<file path="src/rtl/control_par.sv">
// -----------------------------------------------------------------------------
// control_par
//
// DPLL solver controller with chronological backtracking and parallel BCP.
// Walks the variables looking for an unassigned one, decides it, fetches the
// clause range for the variable just assigned, splits that range across
// NUM_BCP propagation cores, then drains the imply stack. A conflict from any
// core unwinds the trace stack until a decision can be flipped; an empty trace
// during unwinding means the formula is unsatisfiable.
//
// Ports:
//   clock, reset            system clock, synchronous active-low reset
//   start, num_vars         solve request and number of active variables
//   bcp_*                   per-core start/subrange, broadcast var/value,
//                           per-core done/conflict, reset_bcp pulse
//   *_imply                 imply stack head, empty flag, pop and flush
//   *_trace                 trace stack top, empty flag, push data, pop/push
//   *_vs                    variable state read port and write port
//   read_var_start_end,
//   var_in_vse, start/end_clause
//                           per-variable clause range table read port
//   sat, unsat, busy        sticky result flags and activity indicator
//   n_decisions,
//   n_conflicts             saturating statistics counters
// -----------------------------------------------------------------------------
module control_par #(
   parameter int MAX_VARS     = 256,
   parameter int MAX_CLAUSES  = 1024,
   parameter int NUM_BCP      = 4,
   parameter bit DEC_POLARITY = 1'b0,
   parameter int STAT_W       = 32,
   localparam int VB = (MAX_VARS > 1) ? $clog2(MAX_VARS) : 1,
   localparam int CB = (MAX_CLAUSES > 1) ? $clog2(MAX_CLAUSES) : 1
) (
   input  logic                  clock,
   input  logic                  reset,
   input  logic                  start,
   input  logic [VB-1:0]         num_vars,
   output logic [NUM_BCP-1:0]    bcp_start,
   output logic [NUM_BCP*CB-1:0] bcp_lo,
   output logic [NUM_BCP*CB-1:0] bcp_hi,
   output logic [VB-1:0]         bcp_var,
   output logic                  bcp_val,
   input  logic [NUM_BCP-1:0]    bcp_done,
   input  logic [NUM_BCP-1:0]    bcp_conflict,
   output logic                  reset_bcp,
   input  logic                  empty_imply,
   input  logic [VB-1:0]         var_out_imply,
   input  logic                  val_out_imply,
   output logic                  pop_imply,
   output logic                  flush_imply,
   input  logic                  empty_trace,
   input  logic [VB-1:0]         var_out_trace,
   input  logic                  val_out_trace,
   input  logic                  type_out_trace,
   output logic                  pop_trace,
   output logic                  push_trace,
   output logic [VB-1:0]         var_in_trace,
   output logic                  val_in_trace,
   output logic                  type_in_trace,
   output logic                  read_vs,
   output logic [VB-1:0]         var_rd_vs,
   input  logic                  unassigned_vs,
   output logic                  write_vs,
   output logic [VB-1:0]         var_in_vs,
   output logic                  val_in_vs,
   output logic                  unassign_in_vs,
   output logic                  read_var_start_end,
   output logic [VB-1:0]         var_in_vse,
   input  logic [CB-1:0]         start_clause,
   input  logic [CB-1:0]         end_clause,
   output logic                  sat,
   output logic                  unsat,
   output logic                  busy,
   output logic [STAT_W-1:0]     n_decisions,
   output logic [STAT_W-1:0]     n_conflicts
);

   // Wide enough that start + i*chunk and lo + chunk - 1 never wrap.
   localparam int LOG_B = (NUM_BCP > 1) ? $clog2(NUM_BCP) : 0;
   localparam int WW    = CB + LOG_B + 2;

   typedef enum logic [3:0] {
      S_IDLE,
      S_SCAN,
      S_SCHK,
      S_VSE_RD,
      S_SPLIT,
      S_WAIT,
      S_IMPLY,
      S_BACK,
      S_FLIP,
      S_SAT,
      S_UNSAT
   } state_t;

   state_t                  state_q, state_d;
   logic [VB-1:0]           p_q, p_d;
   logic [VB-1:0]           cur_var_q, cur_var_d;
   logic                    cur_val_q, cur_val_d;
   logic [NUM_BCP-1:0]      active_q, active_d;
   logic [NUM_BCP-1:0]      done_q, done_d;
   logic                    conf_q, conf_d;
   logic [NUM_BCP*CB-1:0]   lo_q, lo_d;
   logic [NUM_BCP*CB-1:0]   hi_q, hi_d;
   logic                    sat_q, sat_d;
   logic                    unsat_q, unsat_d;
   logic [STAT_W-1:0]       n_dec_q, n_dec_d;
   logic [STAT_W-1:0]       n_conf_q, n_conf_d;

   logic [NUM_BCP*CB-1:0]   split_lo;
   logic [NUM_BCP*CB-1:0]   split_hi;
   logic [NUM_BCP-1:0]      split_act;
   logic                    range_empty;
   logic [WW-1:0]           start_w;
   logic [WW-1:0]           end_w;
   logic [WW-1:0]           len_w;
   logic [WW-1:0]           chunk_w;
   logic [WW-1:0]           lo_w;
   logic [WW-1:0]           last_w;

   logic [NUM_BCP-1:0]      done_acc;
   logic                    conf_acc;

   // Range splitter: divides the clause range returned by the start/end table
   // into NUM_BCP contiguous chunks of ceil(len/NUM_BCP) clauses. Trailing cores
   // whose chunk starts past the end stay idle and report a zero subrange.
   always_comb begin
      split_lo    = '0;
      split_hi    = '0;
      split_act   = '0;
      lo_w        = '0;
      last_w      = '0;
      range_empty = (end_clause < start_clause);
      start_w     = WW'(start_clause);
      end_w       = WW'(end_clause);
      len_w       = end_w - start_w + WW'(1);
      chunk_w     = (len_w + WW'(NUM_BCP - 1)) >> LOG_B;
      for (int i = 0; i < NUM_BCP; i++) begin
         lo_w   = start_w + WW'(i) * chunk_w;
         last_w = lo_w + chunk_w - WW'(1);
         if (lo_w <= end_w) begin
            split_act[i]          = 1'b1;
            split_lo[i*CB +: CB]  = start_clause + CB'(i) * chunk_w[CB-1:0];
            split_hi[i*CB +: CB]  = (last_w > end_w) ? end_clause : last_w[CB-1:0];
         end
      end
   end

   // State register plus all controller bookkeeping. Reset is synchronous and
   // active low, and clears every register that feeds an output.
   always_ff @(posedge clock) begin
      if (!reset) begin
         state_q   <= S_IDLE;
         p_q       <= '0;
         cur_var_q <= '0;
         cur_val_q <= 1'b0;
         active_q  <= '0;
         done_q    <= '0;
         conf_q    <= 1'b0;
         lo_q      <= '0;
         hi_q      <= '0;
         sat_q     <= 1'b0;
         unsat_q   <= 1'b0;
         n_dec_q   <= '0;
         n_conf_q  <= '0;
      end else begin
         state_q   <= state_d;
         p_q       <= p_d;
         cur_var_q <= cur_var_d;
         cur_val_q <= cur_val_d;
         active_q  <= active_d;
         done_q    <= done_d;
         conf_q    <= conf_d;
         lo_q      <= lo_d;
         hi_q      <= hi_d;
         sat_q     <= sat_d;
         unsat_q   <= unsat_d;
         n_dec_q   <= n_dec_d;
         n_conf_q  <= n_conf_d;
      end
   end

   // Next-state and output decode. Every strobe defaults low; while reset is
   // asserted the decode is skipped so no pulse escapes in the reset cycle.
   always_comb begin
      state_d            = state_q;
      p_d                = p_q;
      cur_var_d          = cur_var_q;
      cur_val_d          = cur_val_q;
      active_d           = active_q;
      done_d             = done_q;
      conf_d             = conf_q;
      lo_d               = lo_q;
      hi_d               = hi_q;
      sat_d              = sat_q;
      unsat_d            = unsat_q;
      n_dec_d            = n_dec_q;
      n_conf_d           = n_conf_q;

      bcp_start          = '0;
      bcp_lo             = lo_q;
      bcp_hi             = hi_q;
      reset_bcp          = 1'b0;
      pop_imply          = 1'b0;
      flush_imply        = 1'b0;
      pop_trace          = 1'b0;
      push_trace         = 1'b0;
      var_in_trace       = '0;
      val_in_trace       = 1'b0;
      type_in_trace      = 1'b0;
      read_vs            = 1'b0;
      var_rd_vs          = '0;
      write_vs           = 1'b0;
      var_in_vs          = '0;
      val_in_vs          = 1'b0;
      unassign_in_vs     = 1'b0;
      read_var_start_end = 1'b0;
      var_in_vse         = '0;
      busy               = 1'b0;

      // Done pulses from cores that were never started are masked out.
      done_acc = done_q | (bcp_done & active_q);
      conf_acc = conf_q | (|(bcp_conflict & bcp_done & active_q));

      if (reset) begin
         busy = !(state_q inside {S_IDLE, S_SAT, S_UNSAT});
         case (state_q)
            S_IDLE, S_SAT, S_UNSAT: begin
               if (start) begin
                  sat_d    = 1'b0;
                  unsat_d  = 1'b0;
                  n_dec_d  = '0;
                  n_conf_d = '0;
                  p_d      = '0;
                  state_d  = S_SCAN;
               end
            end

            S_SCAN: begin
               if (p_q == num_vars) begin
                  sat_d   = 1'b1;
                  state_d = S_SAT;
               end else begin
                  read_vs   = 1'b1;
                  var_rd_vs = p_q;
                  state_d   = S_SCHK;
               end
            end

            S_SCHK: begin
               if (unassigned_vs) begin
                  write_vs      = 1'b1;
                  var_in_vs     = p_q;
                  val_in_vs     = DEC_POLARITY;
                  push_trace    = 1'b1;
                  var_in_trace  = p_q;
                  val_in_trace  = DEC_POLARITY;
                  type_in_trace = 1'b1;
                  cur_var_d     = p_q;
                  cur_val_d     = DEC_POLARITY;
                  if (!(&n_dec_q)) begin
                     n_dec_d = n_dec_q + STAT_W'(1);
                  end
                  state_d = S_VSE_RD;
               end else begin
                  p_d     = p_q + VB'(1);
                  state_d = S_SCAN;
               end
            end

            S_VSE_RD: begin
               read_var_start_end = 1'b1;
               var_in_vse         = cur_var_q;
               state_d            = S_SPLIT;
            end

            S_SPLIT: begin
               if (range_empty) begin
                  state_d = S_IMPLY;
               end else begin
                  bcp_start = split_act;
                  bcp_lo    = split_lo;
                  bcp_hi    = split_hi;
                  lo_d      = split_lo;
                  hi_d      = split_hi;
                  active_d  = split_act;
                  done_d    = '0;
                  conf_d    = 1'b0;
                  state_d   = S_WAIT;
               end
            end

            S_WAIT: begin
               done_d = done_acc;
               conf_d = conf_acc;
               if (done_acc == active_q) begin
                  if (conf_acc) begin
                     reset_bcp   = 1'b1;
                     flush_imply = 1'b1;
                     if (!(&n_conf_q)) begin
                        n_conf_d = n_conf_q + STAT_W'(1);
                     end
                     state_d = S_BACK;
                  end else begin
                     state_d = S_IMPLY;
                  end
               end
            end

            S_IMPLY: begin
               if (empty_imply) begin
                  p_d     = '0;
                  state_d = S_SCAN;
               end else begin
                  pop_imply     = 1'b1;
                  write_vs      = 1'b1;
                  var_in_vs     = var_out_imply;
                  val_in_vs     = val_out_imply;
                  push_trace    = 1'b1;
                  var_in_trace  = var_out_imply;
                  val_in_trace  = val_out_imply;
                  type_in_trace = 1'b0;
                  cur_var_d     = var_out_imply;
                  cur_val_d     = val_out_imply;
                  state_d       = S_VSE_RD;
               end
            end

            // Forced entries are undone one per cycle; the first decision found
            // is popped and its opposite value is pushed from FLIP next cycle,
            // so pop and push never coincide.
            S_BACK: begin
               if (empty_trace) begin
                  unsat_d = 1'b1;
                  state_d = S_UNSAT;
               end else if (!type_out_trace) begin
                  pop_trace      = 1'b1;
                  write_vs       = 1'b1;
                  var_in_vs      = var_out_trace;
                  unassign_in_vs = 1'b1;
               end else begin
                  pop_trace = 1'b1;
                  cur_var_d = var_out_trace;
                  cur_val_d = ~val_out_trace;
                  state_d   = S_FLIP;
               end
            end

            S_FLIP: begin
               write_vs      = 1'b1;
               var_in_vs     = cur_var_q;
               val_in_vs     = cur_val_q;
               push_trace    = 1'b1;
               var_in_trace  = cur_var_q;
               val_in_trace  = cur_val_q;
               type_in_trace = 1'b0;
               state_d       = S_VSE_RD;
            end

            default: begin
               state_d = S_IDLE;
            end
         endcase
      end
   end

   assign bcp_var     = cur_var_q;
   assign bcp_val     = cur_val_q;
   assign sat         = sat_q;
   assign unsat       = unsat_q;
   assign n_decisions = n_dec_q;
   assign n_conflicts = n_conf_q;

endmodule

</file>
<file path="config.mk">
export PLATFORM = ihp-sg13g2
export DESIGN_NAME = control_par
export DESIGN_NICKNAME = d
export VERILOG_FILES = /design/src/rtl/control_par.sv
export SDC_FILE = /design/constraint.sdc
export NUM_CORES = 1
export LEC_CHECK = 0
export BUFFER_PORTS_ARGS = -buffer_cell sg13g2_buf_2
export CAP_MARGIN = 30
export CELL_PAD_IN_SITES_DETAIL_PLACEMENT = 0
export CELL_PAD_IN_SITES_GLOBAL_PLACEMENT = 2
export CORE_MARGIN = 17
export CORE_UTILIZATION = 33
export DETAILED_ROUTE_END_ITERATION = 10
export GPL_TIMING_DRIVEN = 0
export PLACE_DENSITY_LB_ADDON = 0.12
export SLEW_MARGIN = 25
export SYNTH_ARGS = -nofsm -noshare
export SYNTH_HDL_FRONTEND = slang
export SYNTH_SLANG_ARGS = --single-unit
</file>
<file path="constraint.sdc">
create_clock -name clock -period 4.22 [get_ports clock]
set_input_delay 0.633 -clock clock [delete_from_list [all_inputs] [get_ports clock]]
set_output_delay 0.633 -clock clock [all_outputs]
set_load 0.01 [all_outputs]
</file>
---- Yosys cells after proc, flatten, opt, wreduce, memory -nomap -nowiden ----
Index checks and enable logic that the tools add are counted.
word-level totals
  logic and storage cells ................. 209
  output and inout port bits .............. 204
  flip-flop bits (word level) ............. 176
cells by class
  magnitude comparators ................... 9
  add/sub/neg operators ................... 19
  eq/ne operators ......................... 27
  bitwise operators ....................... 7
  multipliers ............................. 2
  reductions and logical operators ........ 23
  multiplexer cells ....................... 109
operator list
  operator               number
  $mux 40                6
  $mux 32                6
  $mux 8                 18
  $pmux 32 s2            2
  $mux 10                12
  $pmux 8 s3             3
  $add 32x1->32 const B  2
  $reduce_and 32->1      2
  $gt 14x10->1           4
  $sub 14x1->14 const B  4
  $mux 1                 40
  $mux 4                 9
  $pmux 4 s9             1
  $pmux 8 s4             1
  $add 10x10->10         3
  $add 14x12->14         2
  $le 14x10->1           2
  $ne 2x2->1 const B     14
  $eq 4x3->1 const B     4
  $add 10x13->14         1
  $add 10x14->14         1
  $add 13x12->14         1
  $mul 2x12->14 const A  1
  $add 10x12->13         1
  33 further kinds       56

---- Logic depth before layout (Yosys ltp) ----
Gate-level depths: netlist of run 1.
  depth after elaboration ................. 13
  mapped depth ............................ 31

---- Least setup slack after synthesis of run 1 ----
OpenSTA, ideal clock, no wires.
  path kind ............................... input -> output
  start ................................... input start_clause[1]
  end ..................................... output bcp_hi[22]
  setup slack ............................. -0.334 ns
  stages on the path ...................... 29
  data arrival time ....................... 3.921 ns
  cell sequence ........................... buf_16 -> nand2b_1 -> buf_8 -> a221oi_1 -> buf_4 -> buf_8 -> nor4_1 -> a221oi_1 -> buf_4 -> and3_2 -> buf_8 -> xnor2_1 -> buf_4 -> xnor2_1 -> a22oi_1 -> nand4_1 -> a221oi_1 -> buf_4 -> nand4_1 -> and4_1 -> buf_2 -> or4_1 -> buf_2 -> nor2_1 -> nand4_1 -> nand3_1 -> buf_4 -> mux2_1 -> o21ai_1
between the ends
  word-level cells in the longest chain between the ends .. 12
  elaborated cells between the ends (all ways) .. 14
ends and longest elaborated chain
  element                    RTL line  RTL
  start, declared            70        input logic [CB-1:0] start_clause,
  $sub 10x10->11             137       len_w = end_w - start_w + WW'(1);
  $add 11x2->12              137
  $add 12x3->13              138       chunk_w = (len_w + WW'(NUM_BCP - 1)) >> LOG_B;
  $add 10x13->14             140       lo_w = start_w + WW'(i) * chunk_w;
  $add 14x12->14             141       last_w = lo_w + chunk_w - WW'(1);
  $sub 14x1->14              141
  $gt 14x10->1               145       split_hi[i*CB +: CB] = (last_w > end_w) ? end_clause : last_w[CB-1:0];
  $mux 10                    145
  $mux 10                    142       if (lo_w <= end_w) begin
  $mux 40 (*)                279       if (range_empty) begin
  $mux 40 (*) (2 in series)  n/a
  end, declared              41        output logic [NUM_BCP*CB-1:0] bcp_hi,
Mark *: on every way between the ends. The rest lies on a longest branch, timed or not.

---- Final worst setup path of run 1 ----
  start ................................... input start_clause[1]
  end ..................................... output bcp_hi[29]
Same word-level chain as after synthesis.

==> summary.txt, run 1 <==
Route
  – Via density: 5.85
  – Remaining antenna violation count after routing: 0
  – Drt drc: 0
  – DR WL/cell: 31.0 µm
  – Routed vias: 19,600
  – Total detailed-routing wirelength: 104,000 µm
  – DR iter-0 viols: 1,142
  – TritonRoute pass-1 iters: 5

STA
  – Setup violators final: 104
  – Final hold violations: 0
  – Worst Skew: 0.0243 ns
  – Period utilization: 125%
  – Min Tclk post-route: 5.28 ns
  – Worst Tran Pin Value: 0.465 ns
  – Total Negative Setup Slacks: -64.90 ns
  – Fmax: 190 MHz
  – Max-fanout violation count: 1
  – RSZ-0062 raised after global routing: true
  – Setup WS post-layout: -1.06 ns
  – Max Slew Vio Count: 0
  – Max-Slew Margin vs Limit: 81.4%
  – Fin Hold WS: 0.280 ns

Synth
  – Register bit total from synthesis: 176
  – Yosys top cell area share: 27.7%
  – Syn avg cell area: 12.5 µm²
  – Cell taking the most area after synthesis: dfrbpq_1
  – Post-Synthesis Cells: 2,480
  – Most frequent cell after synthesis: nand2_1
  – Synth Cell Area: 0.0311 mm²
  – Ys Warns: 1
  – Sequential share of the synthesized area: 27.7%
  – Post-synth cell types: 41
  – Primary FF master, synth: dfrbpq_1
  – Top cells by count, synth: 322 x nand2_1, 253 x nor2_1, 218 x o21ai_1
  – Synth top area cells: dfrbpq_1 28%, nand2_1 7.5%, xnor2_1 7.5%

Placed design
  – Placed cell areas: 0.0358 mm²
  – RePlAce Congestion: 0.508
  – IO buf count: 244
  – Dpl cells: 3,049
  – Place WS: -2.53 ns
  – Final HPWL DP: 84,600 µm

Clock tree
  – CTS Root Cell: buf_16
  – Worst skew pair latency: 0.33 ns
  – Clock tree from TritonCTS: built
  – Clock sinks: 176
  – Reg clk slew, reported paths: 0.02 ns
  – TritonCTS buffer count: 49
  – Htree depth: 5
  – Cts hold-fix bufs: 0
  – Max clock buf depth: 3

Worst setup path
  – Slowest stage cell, crit path: a221oi_1
  – CP endpoint kind: primary output
  – Setup slack, reg-to-reg: 0.34 ns
  – Worst path required time: 3.59 ns
  – Worst reg2reg path depth: 29
  – Crit-path most repeated cell: buf_1
  – Critical path peak fanout: 5
  – Critical path type: in -> out
  – Worst EP arrival: 4.64 ns
  – CP max stage delay: 0.21 ns
  – Worst r2r src: n_conflicts[0]$_SDFFE_PN0P_
  – Worst setup SP type: input pin
  – R2R Path End: n_conflicts[13]$_SDFFE_PN0P_

Power and ir drop
  – Peak supply drop: 29.9 mV
  – Total power: 7.65 mW
  – Leakage: 3400 nW
  – Power Density: 185 mW/mm²

Die
  – Height of the die: 341 µm
  – Die Width: 341 µm
  – Row cnt: 80
  – Well-tap cell count: 0
  – Top Ports: 265
  – Initial core utilization: 33.6%
  – Core box area: 0.0926 mm²
  – DIE AREA: 0.116 mm²

Cells and area
  – Layout area overhead: 33.3%
  – Storage element area: 0.00862 mm²
  – Diode count: 0
  – Fillers: 6,036
  – Final Cell Area: 0.0414 mm²
  – Share of layout cells above drive strength 1: 19.3%
  – Multi-input logic area: 0.0193 mm²
  – Final cell count without fillers: 3,344
  – Nets: 3,391
  – Fin util: 44.7%

Min path
  – Worst min path class: reg -> reg
  – HP Start: hi_q[21]$_SDFF_PN0_
  – Sink of the worst hold path: hi_q[21]$_SDFF_PN0_
  – Worst Hold Depth: 2

GRT
  – Initial antenna violation count: 0
  – Total GRT Usage: 11.4%
  – First-pass GRT wire length: 151,000 µm
  – Largest net degree at the start of global routing: 17
  – Gr ovfl total: 0
  – Vias in the first global route: 19,800

Job
  – Max cap viols: 0

Outcome
  – Failing checks: max-fanout violations, negative setup slack
  – Status: finished with violations
-- worst max-delay path: cells and delay by family --
kind / cells / cell delay, ns
multiplexers: 1 / 0.15
buffers and inverters: 23 / 2.03
AO/OA/AOI/OAI: 6 / 0.92
XOR/XNOR: 3 / 0.29
AND/OR/NAND/NOR: 7 / 0.61
-- flip-flops by register name, indices dropped and copies added, names as in the netlist --
| signal | cells |
|---|---|
| done_q | 4 |
| bcp_val | 1 |
| bcp_var | 8 |
| unsat | 1 |
| hi_q | 40 |
| state_q | 4 |
| conf_q | 1 |
| sat | 1 |
| n_decisions | 32 |
| n_conflicts | 32 |
| active_q | 4 |
| p_q | 8 |
| lo_q | 40 |
-- repair_timing --
action                     in CTS  in global routing
setup buffers                 202                 55
resized for setup             205                 56
pin swaps                     103                 59
setup endpoints to repair     151                141
-- cell families (layout without fill, tap and decap cells) --
family / after synthesis / after routing / synth area share (%)
other cells: 1 / 176 / 0.0234
simple gates: 1107 / 1107 / 31.0
flops: 176 / 176 / 27.7
compound gates: 572 / 572 / 18.9
xor+xnor: 199 / 199 / 9.30
mux: 29 / 29 / 1.69
buf+inv: 396 / 1085 / 11.3
-- worst max path at each step --
| stage | startpoint | endpoint | slack, ns | cells after the start |
|---|---|---|---|---|
| global placement | start_clause[0] | bcp_hi[29] | -1.26 | 28 |
| finish | start_clause[1] | bcp_hi[29] | -1.06 | 40 |
| detailed placement | end_clause[1] | bcp_lo[10] | -2.53 | 36 |
| floorplan | start_clause[1] | bcp_hi[22] | -0.23 | 29 |
| CTS | start_clause[1] | bcp_hi[29] | -0.98 | 32 |
| global route | start_clause[1] | bcp_hi[29] | -1.31 | 39 |
-- cell type report --
cell class                      count  area share, %
Tie cell                          176           3.08
Sequential cell                   176           20.8
Clock buffer                       49           5.37
Timing Repair Buffer              639           15.3
Inverter                           87           1.22
Clock inverter                     16          0.210
Multi-Input combinational cell   1907           46.5
Buffer                            294           7.51
-- placed cells by master (no fill, tap or decap), types with 7 or more instances in the layout --
| master | instances |
|---|---|
| buf_8 | 41 |
| and4_1 | 21 |
| o21ai_1 | 218 |
| buf_1 | 452 |
| nor2_2 | 19 |
| nor2b_1 | 36 |
| nand4_1 | 63 |
| a21o_1 | 69 |
| or3_1 | 11 |
| and3_1 | 25 |
| tiehi | 176 |
| a21oi_1 | 150 |
| nand2_1 | 302 |
| buf_16 | 74 |
| or2_1 | 22 |
| buf_2 | 363 |
| dfrbpq_1 | 176 |
| nand2_2 | 36 |
| nand2b_1 | 41 |
| inv_1 | 96 |
| and2_1 | 68 |
| nor3_2 | 7 |
| nor2_1 | 240 |
| mux2_1 | 27 |
| nor3_1 | 66 |
| nor4_1 | 21 |
| a21oi_2 | 20 |
| nor4_2 | 9 |
| a22oi_1 | 59 |
| nand3b_1 | 22 |
| nand3_1 | 76 |
| a221oi_1 | 52 |
| buf_4 | 52 |
| or4_1 | 11 |
| xnor2_1 | 161 |
| xor2_1 | 38 |
-- report_power, final --
| group | internal [mW] | switching [mW] | total, mW |
|---|---|---|---|
| registers | 2.32 | 0.00918 | 2.33 |
| logic | 1.24 | 1.69 | 2.93 |
| clock network | 1.69 | 0.699 | 2.40 |
-- metal layers --
layer,global-route usage (%),wire (µm),vias up
Metal2,24.3,47800,9079
Metal3,21.2,53100,421
Metal5,0,129,-
Metal4,0.258,2630,14
Metal1,-,-,10100
No activity file was read; power rests on OpenSTA's default activity.
==> run 2: changes to the inputs <==
- PLACE_DENSITY_LB_ADDON: 0.12 -> 0.1
- SKIP_LAST_GASP: unset -> 1
==> run 2 against run 1 <==
The flow still finishes with violations (max-fanout violations, negative setup slack). Sequential share of layout area shrank 0.50 points. Setup slack lost 0.015 ns. Die area is the same. Wire length grew 0.60%.
==> summary.txt, run 2 (same netlist as run 1, synthesis figures left out) <==
STA
  – Max-Slew Margin vs Limit: 80.6% (was 81.4%)
  – Worst Tran Pin Value: 0.486 ns (was 0.465 ns)
  – Fmax: 189 MHz (was 190 MHz)
  – Max Slew Vio Count: 0 (unchanged)
  – Setup violators final: 104 (unchanged)
  – Max-fanout violation count: 1 (unchanged)
  – Worst Skew: 0.0212 ns (was 0.0243 ns)
  – Final hold violations: 0 (unchanged)
  – RSZ-0062 raised after global routing: true (unchanged)
  – Setup WS post-layout: -1.07 ns (was -1.06 ns)
  – Total Negative Setup Slacks: -61.13 ns (was -64.90 ns)
  – Min Tclk post-route: 5.29 ns (was 5.28 ns)
  – Period utilization: 125% (about the same)

Die
  – Core box area: 0.0926 mm² (unchanged)
  – Die Width: 341 µm (unchanged)
  – Initial core utilization: 33.6% (unchanged)
  – Height of the die: 341 µm (unchanged)
  – Top Ports: 265 (unchanged)
  – Well-tap cell count: 0 (unchanged)
  – Row cnt: 80 (unchanged)
  – DIE AREA: 0.116 mm² (unchanged)

Clock tree
  – Cts hold-fix bufs: 0 (unchanged)
  – Clock sinks: 176 (unchanged)
  – Max clock buf depth: 3 (unchanged)
  – TritonCTS buffer count: 49 (unchanged)
  – Htree depth: 5 (unchanged)
  – CTS Root Cell: buf_16 (unchanged)
  – Worst skew pair latency: 0.32 ns (was 0.33 ns)
  – Clock tree from TritonCTS: built (unchanged)
  – Reg clk slew, reported paths: 0.02 ns (about the same)

GRT
  – Largest net degree at the start of global routing: 17 (unchanged)
  – Vias in the first global route: 20,200 (was 19,800)
  – First-pass GRT wire length: 152,000 µm (was 151,000 µm)
  – Gr ovfl total: 0 (unchanged)
  – Total GRT Usage: 11.4% (about the same)
  – Initial antenna violation count: 0 (unchanged)

Route
  – TritonRoute pass-1 iters: 5 (unchanged)
  – Routed vias: 19,800 (was 19,600)
  – Total detailed-routing wirelength: 104,000 µm (about the same)
  – Remaining antenna violation count after routing: 0 (unchanged)
  – DR iter-0 viols: 1,130 (was 1,142)
  – Drt drc: 0 (unchanged)
  – DR WL/cell: 30.6 µm (was 31.0 µm)
  – Via density: 5.81 (was 5.85)

Worst setup path
  – Critical path peak fanout: 7 (was 5)
  – Critical path type: in -> reg (was in -> out)
  – Crit-path most repeated cell: buf_1 (unchanged)
  – Worst EP arrival: 5.49 ns (was 4.64 ns)
  – WP buf/inv: 35 (was 23)
  – Delay-heaviest family, CP: buffers and inverters (unchanged)
  – Worst path required time: 4.42 ns (was 3.59 ns)
  – Worst setup SP type: input pin (unchanged)
  – CP max stage delay: 0.24 ns (was 0.21 ns)
  – CP endpoint kind: flip-flop (was primary output)
  – Slowest stage cell, crit path: or4_1 (was a221oi_1)

Cells and area
  – Diode count: 0 (unchanged)
  – Commonest non-fill, non-tap cell in the layout: buf_1 (unchanged)
  – Commonest non-fill, non-tap cells in the layout: 492 x buf_1, 366 x buf_2, 301 x nand2_1 (was 452 x buf_1, 363 x buf_2, 302 x nand2_1)
  – Nets: 3,456 (was 3,391)
  – Final Cell Area: 0.0424 mm² (was 0.0414 mm²)
  – Layout area overhead: 36.6% (was 33.3%)
  – Biggest regs: hi_q x40, lo_q x40 (unchanged)
  – Share of layout cells above drive strength 1: 20.1% (was 19.3%)

Min path
  – Worst min path class: reg -> reg (unchanged)

Placed design
  – Placed cell areas: 0.0358 mm² (unchanged)
  – Final HPWL DP: 84,400 µm (was 84,600 µm)
  – IO buf count: 244 (unchanged)
  – RePlAce Congestion: 0.509 (was 0.508)

Outcome
  – Failing checks: max-fanout violations, negative setup slack (unchanged)
  – Status: finished with violations (unchanged)

Power and ir drop
  – Peak supply drop: 4.94 mV (was 29.9 mV)
  – Power Density: 183 mW/mm² (was 185 mW/mm²)
  – Leakage: 3360 nW (was 3400 nW)

Job
  – Max cap viols: 0 (unchanged)
[run 2: cell types whose count changed in the layout (fill, tap and decap cells not counted), sizes merged]
cell and delta:
buf +65
[run 2: per-layer routing]
metal	routed length [µm]	global-route usage (%)	vias up
Metal5	82	0	-
Metal4	2510	0.153	15
Metal3	53200	21.2	416
Metal2	48600	24.6	9150
Metal1	-	-	10200
[run 2: cell type report]
class	instances	area, µm²
Buffer	295	3230
Sequential cell	176	8620
Multi-Input combinational cell	1907	19400
Tie cell	176	1280
Inverter	87	503
Clock inverter	16	87.1
Fill cell	5925	50200
Clock buffer	49	2220
Timing Repair Buffer	703	7110
[run 2: tightest hold or removal path, delay by kind of cell, from the launching register on]
kind	cells	cell delay, ns
AND/OR/NAND/NOR	2	0.07
flip-flops	1	0.17
[run 2: path summary, 6_finish.rpt]
kind,from,end,slack (ns),depth (start not counted)
min,lo_q[21]$_SDFF_PN0_,lo_q[21]$_SDFF_PN0_,0.28,2
max reg2reg,n_conflicts[0]$_SDFFE_PN0P_,n_conflicts[21]$_SDFFE_PN0P_,0.29,29
max,start_clause[1],lo_q[18]$_SDFF_PN0_,-1.07,53
min reg2reg,lo_q[21]$_SDFF_PN0_,lo_q[21]$_SDFF_PN0_,0.28,2
[run 2: stage by stage]
step	total power, mW	std cells	setup slack [ns]	hold slack (ns)	util (%)
2_1_floorplan	4.10	2655	-0.231	0.263	-
3_3_place_gp	4.76	2899	-1.28	0.272	37.4
3_5_place_dp	4.87	3049	-2.59	0.275	38.6
4_1_cts	7.58	3313	-0.982	0.282	43.9
5_1_grt	8.18	3409	-1.25	0.296	45.8
6_report	7.78	3409	-1.07	0.280	45.8
[run 2: power breakdown]
| part | total (mW) | switching [mW] | internal, mW |
|---|---|---|---|
| clock network | 2.39 | 0.695 | 1.69 |
| logic | 3.06 | 1.74 | 1.32 |
| registers | 2.33 | 0.00920 | 2.32 |
[run 2: timing repair]
action,CTS,global route
setup endpoints to repair,151,153
pin swaps,77,92
setup buffers,218,125
resized for setup,168,168
endpoints found under the hold margin,0,0
